`config.mk`:
```
export PLATFORM = asap7
export DESIGN_NAME = rd_addr_n_arbiter
export DESIGN_NICKNAME = d
export VERILOG_FILES = /design/src/rtl/rd_addr_n_arbiter_pkg.sv /design/src/rtl/rd_addr_n_arbiter_rr.sv /design/src/rtl/rd_addr_n_arbiter.sv
export SDC_FILE = /design/constraint.sdc
export NUM_CORES = 1
export LEC_CHECK = 0
export BUFFER_PORTS_ARGS = -buffer_cell BUFx2_ASAP7_75t_R
export CAP_MARGIN = 10
export CELL_PAD_IN_SITES_DETAIL_PLACEMENT = 1
export CELL_PAD_IN_SITES_GLOBAL_PLACEMENT = 2
export CORE_MARGIN = 1
export CORE_UTILIZATION = 29
export CORNER = BC
export CTS_CLUSTER_SIZE = 24
export DETAILED_ROUTE_END_ITERATION = 7
export PLACE_DENSITY_LB_ADDON = 0.3
export REMOVE_ABC_BUFFERS = 1
export SYNTH_ARGS = -nofsm -noshare
export SYNTH_HDL_FRONTEND = slang
export SYNTH_SLANG_ARGS = --single-unit
```
`constraint.sdc`:
```
# times in ps, capacitances in fF
create_clock -name clk -period 210 [get_ports clk]
set_input_delay 42 -clock clk [delete_from_list [all_inputs] [get_ports clk]]
set_output_delay 42 -clock clk [all_outputs]
set_load 1 [all_outputs]
```
`src/rtl/rd_addr_n_arbiter_pkg.sv`:
```
// rd_addr_n_arbiter_pkg: mode encodings and width helper shared by the N-memory arbiter
package rd_addr_n_arbiter_pkg;
  typedef enum logic [1:0] {STP = 2'b00, EVP = 2'b01, EVB = 2'b10, RST = 2'b11} mode_t;
  // ceil(log2(v)), but never below 1 so single-entry sizes still get a bit
  function automatic int log2c(input int v);
    int r;
    r = 1;
    while ((1 << r) < v) r++;
    return r;
  endfunction
endpackage

```
`src/rtl/rd_addr_n_arbiter_rr.sv`:
```
// rd_addr_n_arbiter_rr: fixed-priority and round-robin winner search over masked requests
module rd_addr_n_arbiter_rr
  import rd_addr_n_arbiter_pkg::*;
#(
  parameter int NUM_CH = 2,
  localparam int CHW = log2c(NUM_CH)
) (
  input  logic [NUM_CH-1:0] req_masked,
  input  logic [CHW-1:0]    rr_ptr,
  output logic [CHW-1:0]    fp_win,
  output logic [CHW-1:0]    rr_win,
  output logic              any_valid
);
  logic [CHW-1:0] idx;
  // descending scan so the last hit is the highest-priority one
  always_comb begin
    fp_win = '0;
    rr_win = '0;
    idx = '0;
    for (int i = NUM_CH - 1; i >= 0; i--) begin
      idx = CHW'((int'(rr_ptr) + i) % NUM_CH);
      if (req_masked[CHW'(i)]) fp_win = CHW'(i);
      if (req_masked[idx]) rr_win = idx;
    end
  end
  assign any_valid = |req_masked;
endmodule

```
`src/rtl/rd_addr_n_arbiter.sv`:
```
// rd_addr_n_arbiter: registered read arbiter for the N-coefficient memory with range check and response tag
module rd_addr_n_arbiter
  import rd_addr_n_arbiter_pkg::*;
#(
  parameter int n_size = 8,
  parameter int NUM_CH = 2,
  parameter int INSTR_W = 8,
  localparam int AW = log2c(n_size),
  localparam int CHW = log2c(NUM_CH)
) (
  input  logic                 clk,
  input  logic                 rst_n,
  input  logic [INSTR_W-1:0]   instr,
  input  logic [NUM_CH-1:0]    req,
  input  logic [NUM_CH*AW-1:0] addr_flat,
  output logic [NUM_CH-1:0]    gnt,
  output logic [AW-1:0]        rd_addr_N,
  output logic                 rd_en_N,
  output logic                 rsp_valid,
  output logic [CHW-1:0]       rsp_ch,
  output logic                 addr_err
);
  mode_t mode;
  logic [NUM_CH-1:0] req_masked;
  logic [CHW-1:0] rr_ptr, fp_win, rr_win, win, rd_ch;
  logic [AW-1:0] win_addr;
  logic any_valid, grant_ok, err, issue;
  // unknown upper opcode bits fall back to the safe idle mode
  assign mode = (|instr[INSTR_W-1:2]) ? STP : mode_t'(instr[1:0]);
  assign req_masked = req & ~gnt;
  rd_addr_n_arbiter_rr #(.NUM_CH(NUM_CH)) u_rr (
    .req_masked(req_masked),
    .rr_ptr(rr_ptr),
    .fp_win(fp_win),
    .rr_win(rr_win),
    .any_valid(any_valid)
  );
  always_comb begin
    win = (mode == EVP) ? fp_win : rr_win;
    win_addr = addr_flat[int'(win)*AW +: AW];
    grant_ok = any_valid && (mode == EVP || mode == EVB);
    err = grant_ok && (int'(win_addr) >= n_size);
    issue = grant_ok && !err;
  end
  // out-of-range requests are still granted so the requester is released
  always_ff @(posedge clk or negedge rst_n)
    if (!rst_n) begin
      gnt <= '0;
      rd_addr_N <= '0;
      rd_en_N <= 1'b0;
      addr_err <= 1'b0;
      rr_ptr <= '0;
      rd_ch <= '0;
      rsp_valid <= 1'b0;
      rsp_ch <= '0;
    end else begin
      gnt <= grant_ok ? NUM_CH'(1) << win : '0;
      rd_en_N <= issue;
      addr_err <= err;
      rd_addr_N <= (mode == RST) ? '0 : issue ? win_addr : rd_addr_N;
      rr_ptr <= (mode == RST) ? '0 : (mode == EVB && grant_ok) ? ((win == CHW'(NUM_CH - 1)) ? '0 : win + 1'b1) : rr_ptr;
      rd_ch <= issue ? win : rd_ch;
      rsp_valid <= rd_en_N;
      rsp_ch <= rd_en_N ? rd_ch : rsp_ch;
    end
endmodule

```
==> results.sh, run 1 <==
export IMPL_cts_sinks=10
export IMPL_finalSetupTns_ps=0
export IMPL_crit_fanout=6
export IMPL_r2r_slack_ps=25
export IMPL_end_kind="flip-flop"
export IMPL_syn_inst=62
export IMPL_max_stage_delay_ps=51
export IMPL_critical_path_top_delay_family="compound AO/OA/AOI/OAI gates"
export IMPL_powerDensity_nw_per_um2=14200
export IMPL_drive_gt1_share_pct=45.5
export IMPL_yosysWarnings=1
export IMPL_dieWidth_um=7.47
export IMPL_reg2reg_depth=6
export IMPL_place_gp_congestion=0.480
export IMPL_setup_viol=0
export IMPL_fp_dieH_um=7.47
export IMPL_synth_ff_type="DFFASRHQNx1"
export IMPL_cp_slowest_cell="DFFASRHQNx1"
export IMPL_htreeDepth=1
export IMPL_grt_max_degree=11
export IMPL_fin_util_pct=44.5
export IMPL_area_growth_pct=41.9
export IMPL_setup_ws_ps=24.9
export IMPL_ys_ff_latch=10
export IMPL_wl_m3_um=84
export IMPL_portBuffers=25
export IMPL_r2r_start="gnt[1]"
export IMPL_r2r_end="rd_addr_N[1]"
export IMPL_drc_errors=0
export IMPL_postCtsHoldBufs=0
export IMPL_maxSlewHeadroom_pct=88.9
export IMPL_seq_area_frac_synth_pct=43.6
export IMPL_period_share_pct=88.1
export IMPL_clk_latency_ps=29
export IMPL_status="completed"
export IMPL_syn_area_um2=8.69
export IMPL_fin_cells=137
export IMPL_p_comb_share_pct=29.2
export IMPL_grt_overflow=0
export IMPL_hold_path_class="in -> async"
export IMPL_die_area_um2=55.8
export IMPL_placementRows=19
export IMPL_period_needed_ps=185
export IMPL_p_sw_share_pct=28.5
export IMPL_start_util_pct=31.4
export IMPL_slew_viol_final=0
export IMPL_netlist_area_leader_share_pct=43.6
export IMPL_fillCellCount=193
export IMPL_final_nets=118
export IMPL_synth_top_area_cell="DFFASRHQNx1"
export IMPL_clk_path_buf_depth=2
export IMPL_cts_clk_slew_worst_paths_ps=15
export IMPL_crit_arrival_ps=201
export IMPL_place_inst=133
export IMPL_cts_buffers=3
export IMPL_max_vdd_ir_drop_mv=5.11
export IMPL_critPathRequiredTime_ps=226
export IMPL_dr_pass1_iters=2
export IMPL_track_usage_pct=4.43
export IMPL_synth_area_leaders="DFFASRHQNx1 44%, OA21x2 9.4%, OA31x2 7.6%, INVx1 6.0%, AND3x1 4.0%"
export IMPL_internal_power_uw=125
export IMPL_drt_m2_wl_um=69
export IMPL_max_cap_viol_count=0
export IMPL_via_count=683
export IMPL_cts_resized=0
export IMPL_tightest_slew_ps=35.5
export IMPL_antenna_cells=0
export IMPL_ys_async_sr_fraction_pct=100
export IMPL_regArea_um2=3.79
export IMPL_rsz0062_at_grt="false"
export IMPL_fin_skew_ps=1.85
export IMPL_pre_cts_ws_ps=17.9
export IMPL_start_kind="flip-flop"
export IMPL_drt_initial_drc_count=23
export IMPL_grt_pass1_vias=744
export IMPL_whs_ps=11.7
export IMPL_grt_pass1_wl_um=316
export IMPL_critPathBufInv=1
export IMPL_routed_wl_m4_um=14
export IMPL_cts_root_buf="BUFx2"
export IMPL_seq_power_share_pct=33.6
export IMPL_cts_tree="done"
export IMPL_fp_coreArea_um2=27.7
export IMPL_timing_fmax_ghz=5.40
export IMPL_ys_top_cells_by_count="12 x INVx1, 10 x DFFASRHQNx1, 8 x OA21x2"
export IMPL_dp_hpwl_um=159
export IMPL_synthMostInstantiatedCell="INVx1"
export IMPL_multi_input_area_um2=4.10
export IMPL_routed_wl_um=181
export IMPL_p_sw_uw=49.8
export IMPL_crit_path_cell_trace="AO22x1 -> NAND2x1 -> OR4x2 -> INVx6 -> OA21x2 -> OA31x2"
export IMPL_syn_area_per_cell_um2=0.140
export IMPL_wl_per_cell_um=1.32
export IMPL_worstSetupPathType="reg -> reg"
export IMPL_ios=27
export IMPL_ant_nets=0
export IMPL_power_leakage_nw=5.63
export IMPL_postCtsSetupRepairBufs=0
export IMPL_via_per_inst=4.99
export IMPL_clockPowerShare_pct=37.2
export IMPL_hold_viol=0
export IMPL_synth_cell_type_count=23
[kinds of logic (layout without fill, tap and decap cells)]
logic type / after synthesis / in the layout / share of synthesized area (%)
and+or+nand+nor: 20 / 20 / 23.2
other: 2 / 11 / 1.01
DFF: 10 / 10 / 43.6
xor gates and xnor gates: 1 / 1 / 2.01
buffers and inverters: 14 / 42 / 8.22
AOI/OAI and AO/OA: 15 / 15 / 22.0
[sequential cells by signal (all words and copies together) (netlist names)]
name,count
rsp_valid,1
rsp_ch,1
rr_ptr,1
rd_en_N,1
rd_addr_N,3
rd_ch,1
gnt,2
[placed cells by master (no fill, tap or decap)]
| cell type | netlist | routed |
|---|---|---|
| AO32x1 | 1 | 1 |
| AO21x1 | 1 | 1 |
| AND3x4 | 1 | 1 |
| OA31x2 | 3 | 3 |
| TIEHIx1 | 1 | 10 |
| OR5x1 | 2 | 2 |
| XOR2x1 | 1 | 1 |
| AND4x1 | 1 | 1 |
| AND3x1 | 4 | 4 |
| INVx6 | 1 | 1 |
| BUFx8 | 0 | 1 |
| AO22x1 | 1 | 1 |
| OA21x2 | 8 | 8 |
| BUFx2 | 1 | 28 |
| NAND2x1 | 4 | 4 |
| OR4x1 | 1 | 1 |
| AND5x1 | 1 | 1 |
| TIELOx1 | 1 | 1 |
| DFFASRHQNx1 | 10 | 10 |
| OR4x2 | 1 | 1 |
| INVx1 | 12 | 12 |
| AO21x2 | 1 | 1 |
| OR2x2 | 1 | 1 |
| NOR2x1 | 4 | 4 |
[power groups by stage]
| stage | clock, mW | combinational, mW | sequential (mW) |
|---|---|---|---|
| final | 0.0652 | 0.0511 | 0.0588 |
| after global routing | 0.0687 | 0.0542 | 0.0591 |
| after CTS | 0.0661 | 0.0517 | 0.0589 |
| after detailed placement | 0 | 0.0515 | 0.0601 |
| after global placement | 0 | 0.0515 | 0.0600 |
| after floorplan | 0 | 0.0317 | 0.0597 |
[through the flow]
stage / total power [mW] / area [µm²]
6_report: 0.175 / 12.3
2_1_floorplan: 0.0914 / 9.01
3_3_place_gp: 0.111 / 11.9
4_1_cts: 0.177 / 12.3
5_1_grt: 0.182 / 12.3
3_5_place_dp: 0.112 / 11.9
[cell type report]
type | count | area share (%)
tap | 38 | 8.98
clock buffer | 4 | 3.19
inverter | 13 | 5.20
timing repair buffer | 25 | 14.8
multi-input combinational | 36 | 33.2
sequential | 10 | 30.7
tie | 11 | 3.90
[worst max path at each step]
stage | start | endpoint | slack [ps] | cells after the start
after global placement | instr[5] | rd_addr_N[2] | 19 | 6
final | gnt[1] | rd_addr_N[1] | 25 | 6
after floorplan | instr[5] | rd_addr_N[0] | 36 | 5
after global routing | gnt[1] | rd_addr_N[1] | 19 | 6
after detailed placement | instr[5] | rd_addr_N[0] | 18 | 6
after CTS | gnt[1] | rd_addr_N[1] | 25 | 6
[layer usage]
layer	track usage [%]	part of all wire [%]	up-vias
M1	-	-	272
M2	8.74	38	362
M3	8.40	46	34
M4	1.81	7.7	15
M5	2.88	6.6	0
M6	0	0	0
M7	0	0	-
No activity file was read; power rests on OpenSTA's default activity.
==> inputs of run 2 (changes only) <==
--- a/config.mk
+++ b/config.mk
@@ -5,12 +5,13 @@
 export SDC_FILE = /design/constraint.sdc
 export NUM_CORES = 1
 export LEC_CHECK = 0
+export ABC_AREA = 1
 export BUFFER_PORTS_ARGS = -buffer_cell BUFx2_ASAP7_75t_R
 export CAP_MARGIN = 10
 export CELL_PAD_IN_SITES_DETAIL_PLACEMENT = 1
 export CELL_PAD_IN_SITES_GLOBAL_PLACEMENT = 2
 export CORE_MARGIN = 1
-export CORE_UTILIZATION = 29
+export CORE_UTILIZATION = 30
 export CORNER = BC
 export CTS_CLUSTER_SIZE = 24
 export DETAILED_ROUTE_END_ITERATION = 7
==> results.sh, run 2 <==
export IMPL_status="completed"
export IMPL_drt_m2_wl_um=65
export IMPL_wl_per_cell_um=1.17
export IMPL_hold_path_class="in -> async"
export IMPL_via_count=688
export IMPL_portBuffers=25
export IMPL_r2r_start="gnt[1]"
export IMPL_synth_area_leaders="DFFASRHQNx1 39%, OAI21x1 11%, NOR2x1 8.1%, NAND2x1 7.2%, INVx1 5.8%"
export IMPL_grt_pass1_vias=761
export IMPL_yosysWarnings=1
export IMPL_max_vdd_ir_drop_mv=4.36
export IMPL_fp_coreArea_um2=30.6
export IMPL_synth_cell_type_count=18
export IMPL_antenna_cells=0
export IMPL_power_leakage_nw=6.05
export IMPL_finalSetupTns_ps=0
export IMPL_worstSetupPathType="reg -> reg"
export IMPL_rsz0062_at_grt="false"
export IMPL_postCtsSetupRepairBufs=0
export IMPL_top_register="rd_addr_N"
export IMPL_clk_latency_ps=28
export IMPL_grt_overflow=0
export IMPL_synthMostInstantiatedCell="INVx1"
export IMPL_placementRows=20
export IMPL_period_needed_ps=172
export IMPL_final_common_cell="BUFx2"
export IMPL_reg2reg_depth=7
export IMPL_crit_fanout=6
export IMPL_setup_viol=0
export IMPL_htreeDepth=1
export IMPL_ys_ff_latch=10
export IMPL_slew_viol_final=0
export IMPL_routed_wl_um=176
export IMPL_largest_reg_flops=3
export IMPL_r2r_slack_ps=38
export IMPL_critPathRequiredTime_ps=225
export IMPL_end_kind="flip-flop"
export IMPL_powerDensity_nw_per_um2=12900
export IMPL_cp_slowest_cell="DFFASRHQNx1"
export IMPL_via_per_inst=4.59
export IMPL_tightest_slew_ps=60.0
export IMPL_start_kind="flip-flop"
export IMPL_syn_area_um2=9.77
export IMPL_cts_resized=0
export IMPL_ant_nets=0
export IMPL_seq_area_frac_synth_pct=38.8
export IMPL_fin_skew_ps=1.24
export IMPL_power_uw=172
export IMPL_dr_pass1_iters=2
export IMPL_area_growth_pct=36.1
export IMPL_dp_hpwl_um=161
export IMPL_timing_fmax_ghz=5.82
export IMPL_ys_top_cells_by_count="13 x INVx1, 10 x DFFASRHQNx1, 9 x NOR2x1, 9 x OAI21x1, 8 x NAND2x1"
export IMPL_syn_area_per_cell_um2=0.132
export IMPL_hold_viol=0
export IMPL_postCtsHoldBufs=0
export IMPL_track_usage_pct=4.18
export IMPL_cts_clk_slew_worst_paths_ps=13
export IMPL_drt_initial_drc_count=4
export IMPL_routed_wl_m4_um=16
export IMPL_layout_common_cells="28 x BUFx2, 13 x INVx1, 10 x DFFASRHQNx1, 10 x TIEHIx1"
export IMPL_fillCellCount=224
export IMPL_cts_tree="done"
export IMPL_clk_path_buf_depth=2
export IMPL_max_stage_delay_ps=43
export IMPL_cts_root_buf="BUFx2"
export IMPL_fp_dieH_um=7.71
export IMPL_die_area_um2=59.4
export IMPL_drive_gt1_share_pct=36.4
export IMPL_largest_registers="rd_addr_N x3, gnt x2"
export IMPL_period_share_pct=81.9
export IMPL_syn_inst=74
export IMPL_grt_max_degree=11
export IMPL_grt_pass1_wl_um=314
export IMPL_ios=27
export IMPL_maxSlewHeadroom_pct=81.3
export IMPL_cts_buffers=3
export IMPL_crit_path_cell_trace="AND2x2 -> OAI21x1 -> AOI21x1 -> NAND2x1 -> NAND2x1 -> OAI21x1 -> NOR2x1"
export IMPL_crit_arrival_ps=187
export IMPL_cts_sinks=10
export IMPL_r2r_end="rd_addr_N[1]"
export IMPL_drc_errors=0
export IMPL_wl_m3_um=80
export IMPL_dieWidth_um=7.71
export IMPL_ys_async_sr_fraction_pct=100
export IMPL_start_util_pct=31.9
export IMPL_final_nets=130
export IMPL_netlist_area_leader_share_pct=38.8
export IMPL_synth_top_area_cell="DFFASRHQNx1"
export IMPL_place_gp_congestion=0.469
export IMPL_synth_ff_type="DFFASRHQNx1"
export IMPL_max_cap_viol_count=0
run 2: changes by cell type after synthesis, sizes merged, moves of 4 or more:
| cell | delta |
|---|---|
| AND3 | -4 |
| NAND2 | +6 |
| OAI21 | +9 |
| OA21 | -8 |
| NOR2 | +8 |
run 2: where the power goes:
part,internal (mW),switching (mW)
logic,0.0265,0.0344
clock network,0.0192,0.0226
registers,0.0654,0.00380
run 2: worst max-delay path, delay by kind of cell (launching register included):
kind,cells,cell delay (ps)
flip-flops,1,43
AND/OR/NAND/NOR,4,51
AO/OA/AOI/OAI,3,62
run 2: area by class of cell:
type | instances | area, µm² | area share (%)
clock buffers | 3 | 0.219 | 1.64
inverters | 16 | 0.744 | 5.59
multi-input cells | 45 | 5.07 | 38.2
flip-flops and latches | 10 | 3.79 | 28.5
well taps | 40 | 1.17 | 8.77
tie cells | 11 | 0.481 | 3.62
repair buffers | 25 | 1.82 | 13.7
run 2: logic make-up (layout without fill, tap and decap cells):
logic type	after synthesis	after routing	synth area share, %
and+or+nand+nor	31	31	35.8
buffers and inverters	17	44	8.36
AOI/OAI and AO/OA	14	14	16.1
other	2	11	0.896
DFF	10	10	38.8
run 2: worst max path at each step:
stage              from            to  cells after the start
2_1_floorplan    gnt[1]        gnt[1]                      7
3_3_place_gp   instr[2]  rd_addr_N[0]                      9
3_5_place_dp   instr[2]  rd_addr_N[1]                      9
4_1_cts          gnt[0]  rd_addr_N[1]                      7
5_1_grt          gnt[1]  rd_addr_N[2]                      7
6_report         gnt[1]  rd_addr_N[1]                      7
run 2: layer usage:
metal,GRT usage [%],part of all wire [%],up-vias
M7,0,0,-
M6,0,0,0
M5,2.43,8.0,0
M4,2.24,9.1,17
M3,7.72,45,32
M2,8.28,37,356
M1,-,-,283
run 2: stage by stage:
stage | worst slack, ps | area, µm² | hold WS [ps] | util, % | cells
after floorplan | 51.5 | 10.1 | 25.1 | - | 82
after global placement | 31.1 | 13.1 | 40.3 | 42.7 | 147
after detailed placement | 29.0 | 13.1 | 41.8 | 42.7 | 147
after CTS | 37.2 | 13.3 | 11.8 | 43.4 | 150
after global routing | 28.9 | 13.3 | 10.5 | 43.4 | 150
final | 38.1 | 13.3 | 11.2 | 43.4 | 150
==> inputs of run 3 (changes only) <==
==> constraint.sdc (replaced) <==
# times in ps, capacitances in fF
create_clock -name clk -period 170 [get_ports clk]
set_input_delay 34 -clock clk [delete_from_list [all_inputs] [get_ports clk]]
set_output_delay 34 -clock clk [all_outputs]
set_load 1 [all_outputs]
==> results.sh, run 3 (same netlist as run 2, synthesis figures left out) <==
export IMPL_p_sw_share_pct=32.4
export IMPL_cp_slowest_cell="DFFASRHQNx1"
export IMPL_critPathLaunch="gnt[1]"
export IMPL_powerDensity_nw_per_um2=17600
export IMPL_place_gp_congestion=0.468
export IMPL_reg2reg_depth=7
export IMPL_fp_coreArea_um2=30.6
export IMPL_postCtsHoldBufs=0
export IMPL_clockPowerShare_pct=33.3
export IMPL_rsz0062_at_grt="false"
export IMPL_final_nets=136
export IMPL_r2r_end="gnt[1]"
export IMPL_start_util_pct=31.9
export IMPL_hold_viol=0
export IMPL_p_sw_uw=79.6
export IMPL_drc_errors=0
export IMPL_ant_nets=0
export IMPL_power_leakage_nw=6.72
export IMPL_grt_overflow=0
export IMPL_r2r_slack_ps=8
export IMPL_track_usage_pct=4.29
export IMPL_path_common_cell="AND2x2"
export IMPL_drt_initial_drc_count=10
export IMPL_p_comb_share_pct=32.0
export IMPL_placementRows=20
export IMPL_cts_resized=0
export IMPL_top_register="rd_addr_N"
export IMPL_finalSetupTns_ps=0
export IMPL_setup_ws_ps=8.01
export IMPL_path_depth=7
export IMPL_period_needed_ps=162
export IMPL_fp_dieH_um=7.71
export IMPL_hold_path_class="in -> async"
export IMPL_htreeDepth=1
export IMPL_max_vdd_ir_drop_mv=7.86
export IMPL_cts_buffers=3
export IMPL_die_area_um2=59.4
export IMPL_r2r_start="gnt[1]"
export IMPL_grt_pass1_vias=812
export IMPL_maxSlewHeadroom_pct=81.1
export IMPL_status="completed"
export IMPL_critPathRequiredTime_ps=187
export IMPL_pre_cts_ws_ps=2.97
export IMPL_cts_clk_slew_worst_paths_ps=15
export IMPL_max_stage_delay_ps=43
export IMPL_dp_hpwl_um=172
export IMPL_crit_fanout=6
export IMPL_portBuffers=25
export IMPL_grt_max_degree=11
export IMPL_endpoint="gnt[1]"
export IMPL_postCtsSetupRepairBufs=0
export IMPL_area_growth_pct=43.3
export IMPL_antenna_cells=0
export IMPL_critPathBufInv=3
export IMPL_clk_path_buf_depth=2
export IMPL_max_cap_viol_count=0
export IMPL_drive_gt1_share_pct=40.2
export IMPL_period_share_pct=95.3
export IMPL_cts_tree="done"
export IMPL_slew_viol_final=0
export IMPL_start_kind="flip-flop"
export IMPL_largest_registers="rd_addr_N x3, gnt x2"
export IMPL_critical_path_top_delay_family="simple AND/OR/NAND/NOR gates"
export IMPL_via_per_inst=4.47
export IMPL_final_common_cell="BUFx2"
export IMPL_internal_power_uw=166
export IMPL_cts_sinks=10
export IMPL_crit_arrival_ps=179
export IMPL_setup_viol=0
export IMPL_grt_pass1_wl_um=321
export IMPL_via_count=702
export IMPL_worstSetupPathType="reg -> reg"
export IMPL_ios=27
export IMPL_end_kind="flip-flop"
export IMPL_tightest_slew_ps=60.4
export IMPL_fin_skew_ps=0.794
export IMPL_cts_root_buf="BUFx2"
export IMPL_clk_latency_ps=29
export IMPL_wl_per_cell_um=1.18
export IMPL_routed_wl_um=186
export IMPL_layout_common_cells="28 x BUFx2, 13 x INVx1, 10 x DFFASRHQNx1, 10 x TIEHIx1"
export IMPL_seq_power_share_pct=34.7
export IMPL_crit_path_cell_trace="AND2x2 -> INVx1 -> AND2x2 -> INVx1 -> OAI21x1 -> INVx2 -> AND2x2"
export IMPL_timing_fmax_ghz=6.17
export IMPL_largest_reg_flops=3
export IMPL_dieWidth_um=7.71
export IMPL_dr_pass1_iters=2
==> run 3: cell count changes in the layout (fill, tap and decap cells not counted) <==
cell | before | now
BUFx3 | 0 | 6
BUFx8 | 0 | 1
==> run 3: worst min path at each step <==
stage / from / endpoint / slack (ps)
2_1_floorplan: rst_n / gnt[0] / 17
3_3_place_gp: rst_n / rd_addr_N[2] / 39
3_5_place_dp: rst_n / rd_addr_N[2] / 39
4_1_cts: rst_n / rd_addr_N[2] / 3
5_1_grt: rst_n / rd_addr_N[2] / 2
6_report: rst_n / rd_addr_N[2] / 2
==> run 3: power groups by stage <==
| stage | clock network (mW) | registers [mW] | logic, mW |
|---|---|---|---|
| 2_1_floorplan | 0 | 0.0865 | 0.0485 |
| 3_3_place_gp | 0 | 0.0869 | 0.0788 |
| 3_5_place_dp | 0 | 0.0870 | 0.0792 |
| 4_1_cts | 0.0826 | 0.0854 | 0.0795 |
| 5_1_grt | 0.0858 | 0.0858 | 0.0825 |
| 6_report | 0.0820 | 0.0852 | 0.0787 |
==> run 3: cell type report <==
type                       count  area [µm²]
multi-input combinational     45        5.07
tap                           40        1.17
fill                         226        16.6
tie                           11       0.481
timing repair buffer          31        2.35
sequential                    10        3.79
inverter                      16       0.744
clock buffer                   4       0.394
==> run 3: worst reg2reg max path: cells and delay by family (launching register included) <==
| family | cells | stage delay, ps |
|---|---|---|
| AOI/OAI and AO/OA | 1 | 26 |
| DFF | 1 | 43 |
| and+or+nand+nor | 3 | 51 |
| buffers and inverters | 3 | 30 |
==> run 3: stage by stage <==
step                total power [mW]  util (%)  std cells  hold WS, ps  instance area (µm²)
floorplan                      0.135         -         82         17.1                 10.1
global placement               0.166      44.4        153         38.9                 13.6
detailed placement             0.166      44.4        153         38.8                 13.6
CTS                            0.247      45.7        157         2.50                 14.0
global route                   0.254      45.7        157         2.02                 14.0
finish                         0.246      45.7        157         1.89                 14.0
==> run 3: per-layer routing <==
| layer | GRT usage [%] | wire length (µm) |
|---|---|---|
| M7 | 0 | 0 |
| M4 | 1.68 | 14 |
| M2 | 7.66 | 65 |
| M3 | 8.73 | 90 |
| M5 | 3.00 | 15 |
| M6 | 0 | 0 |
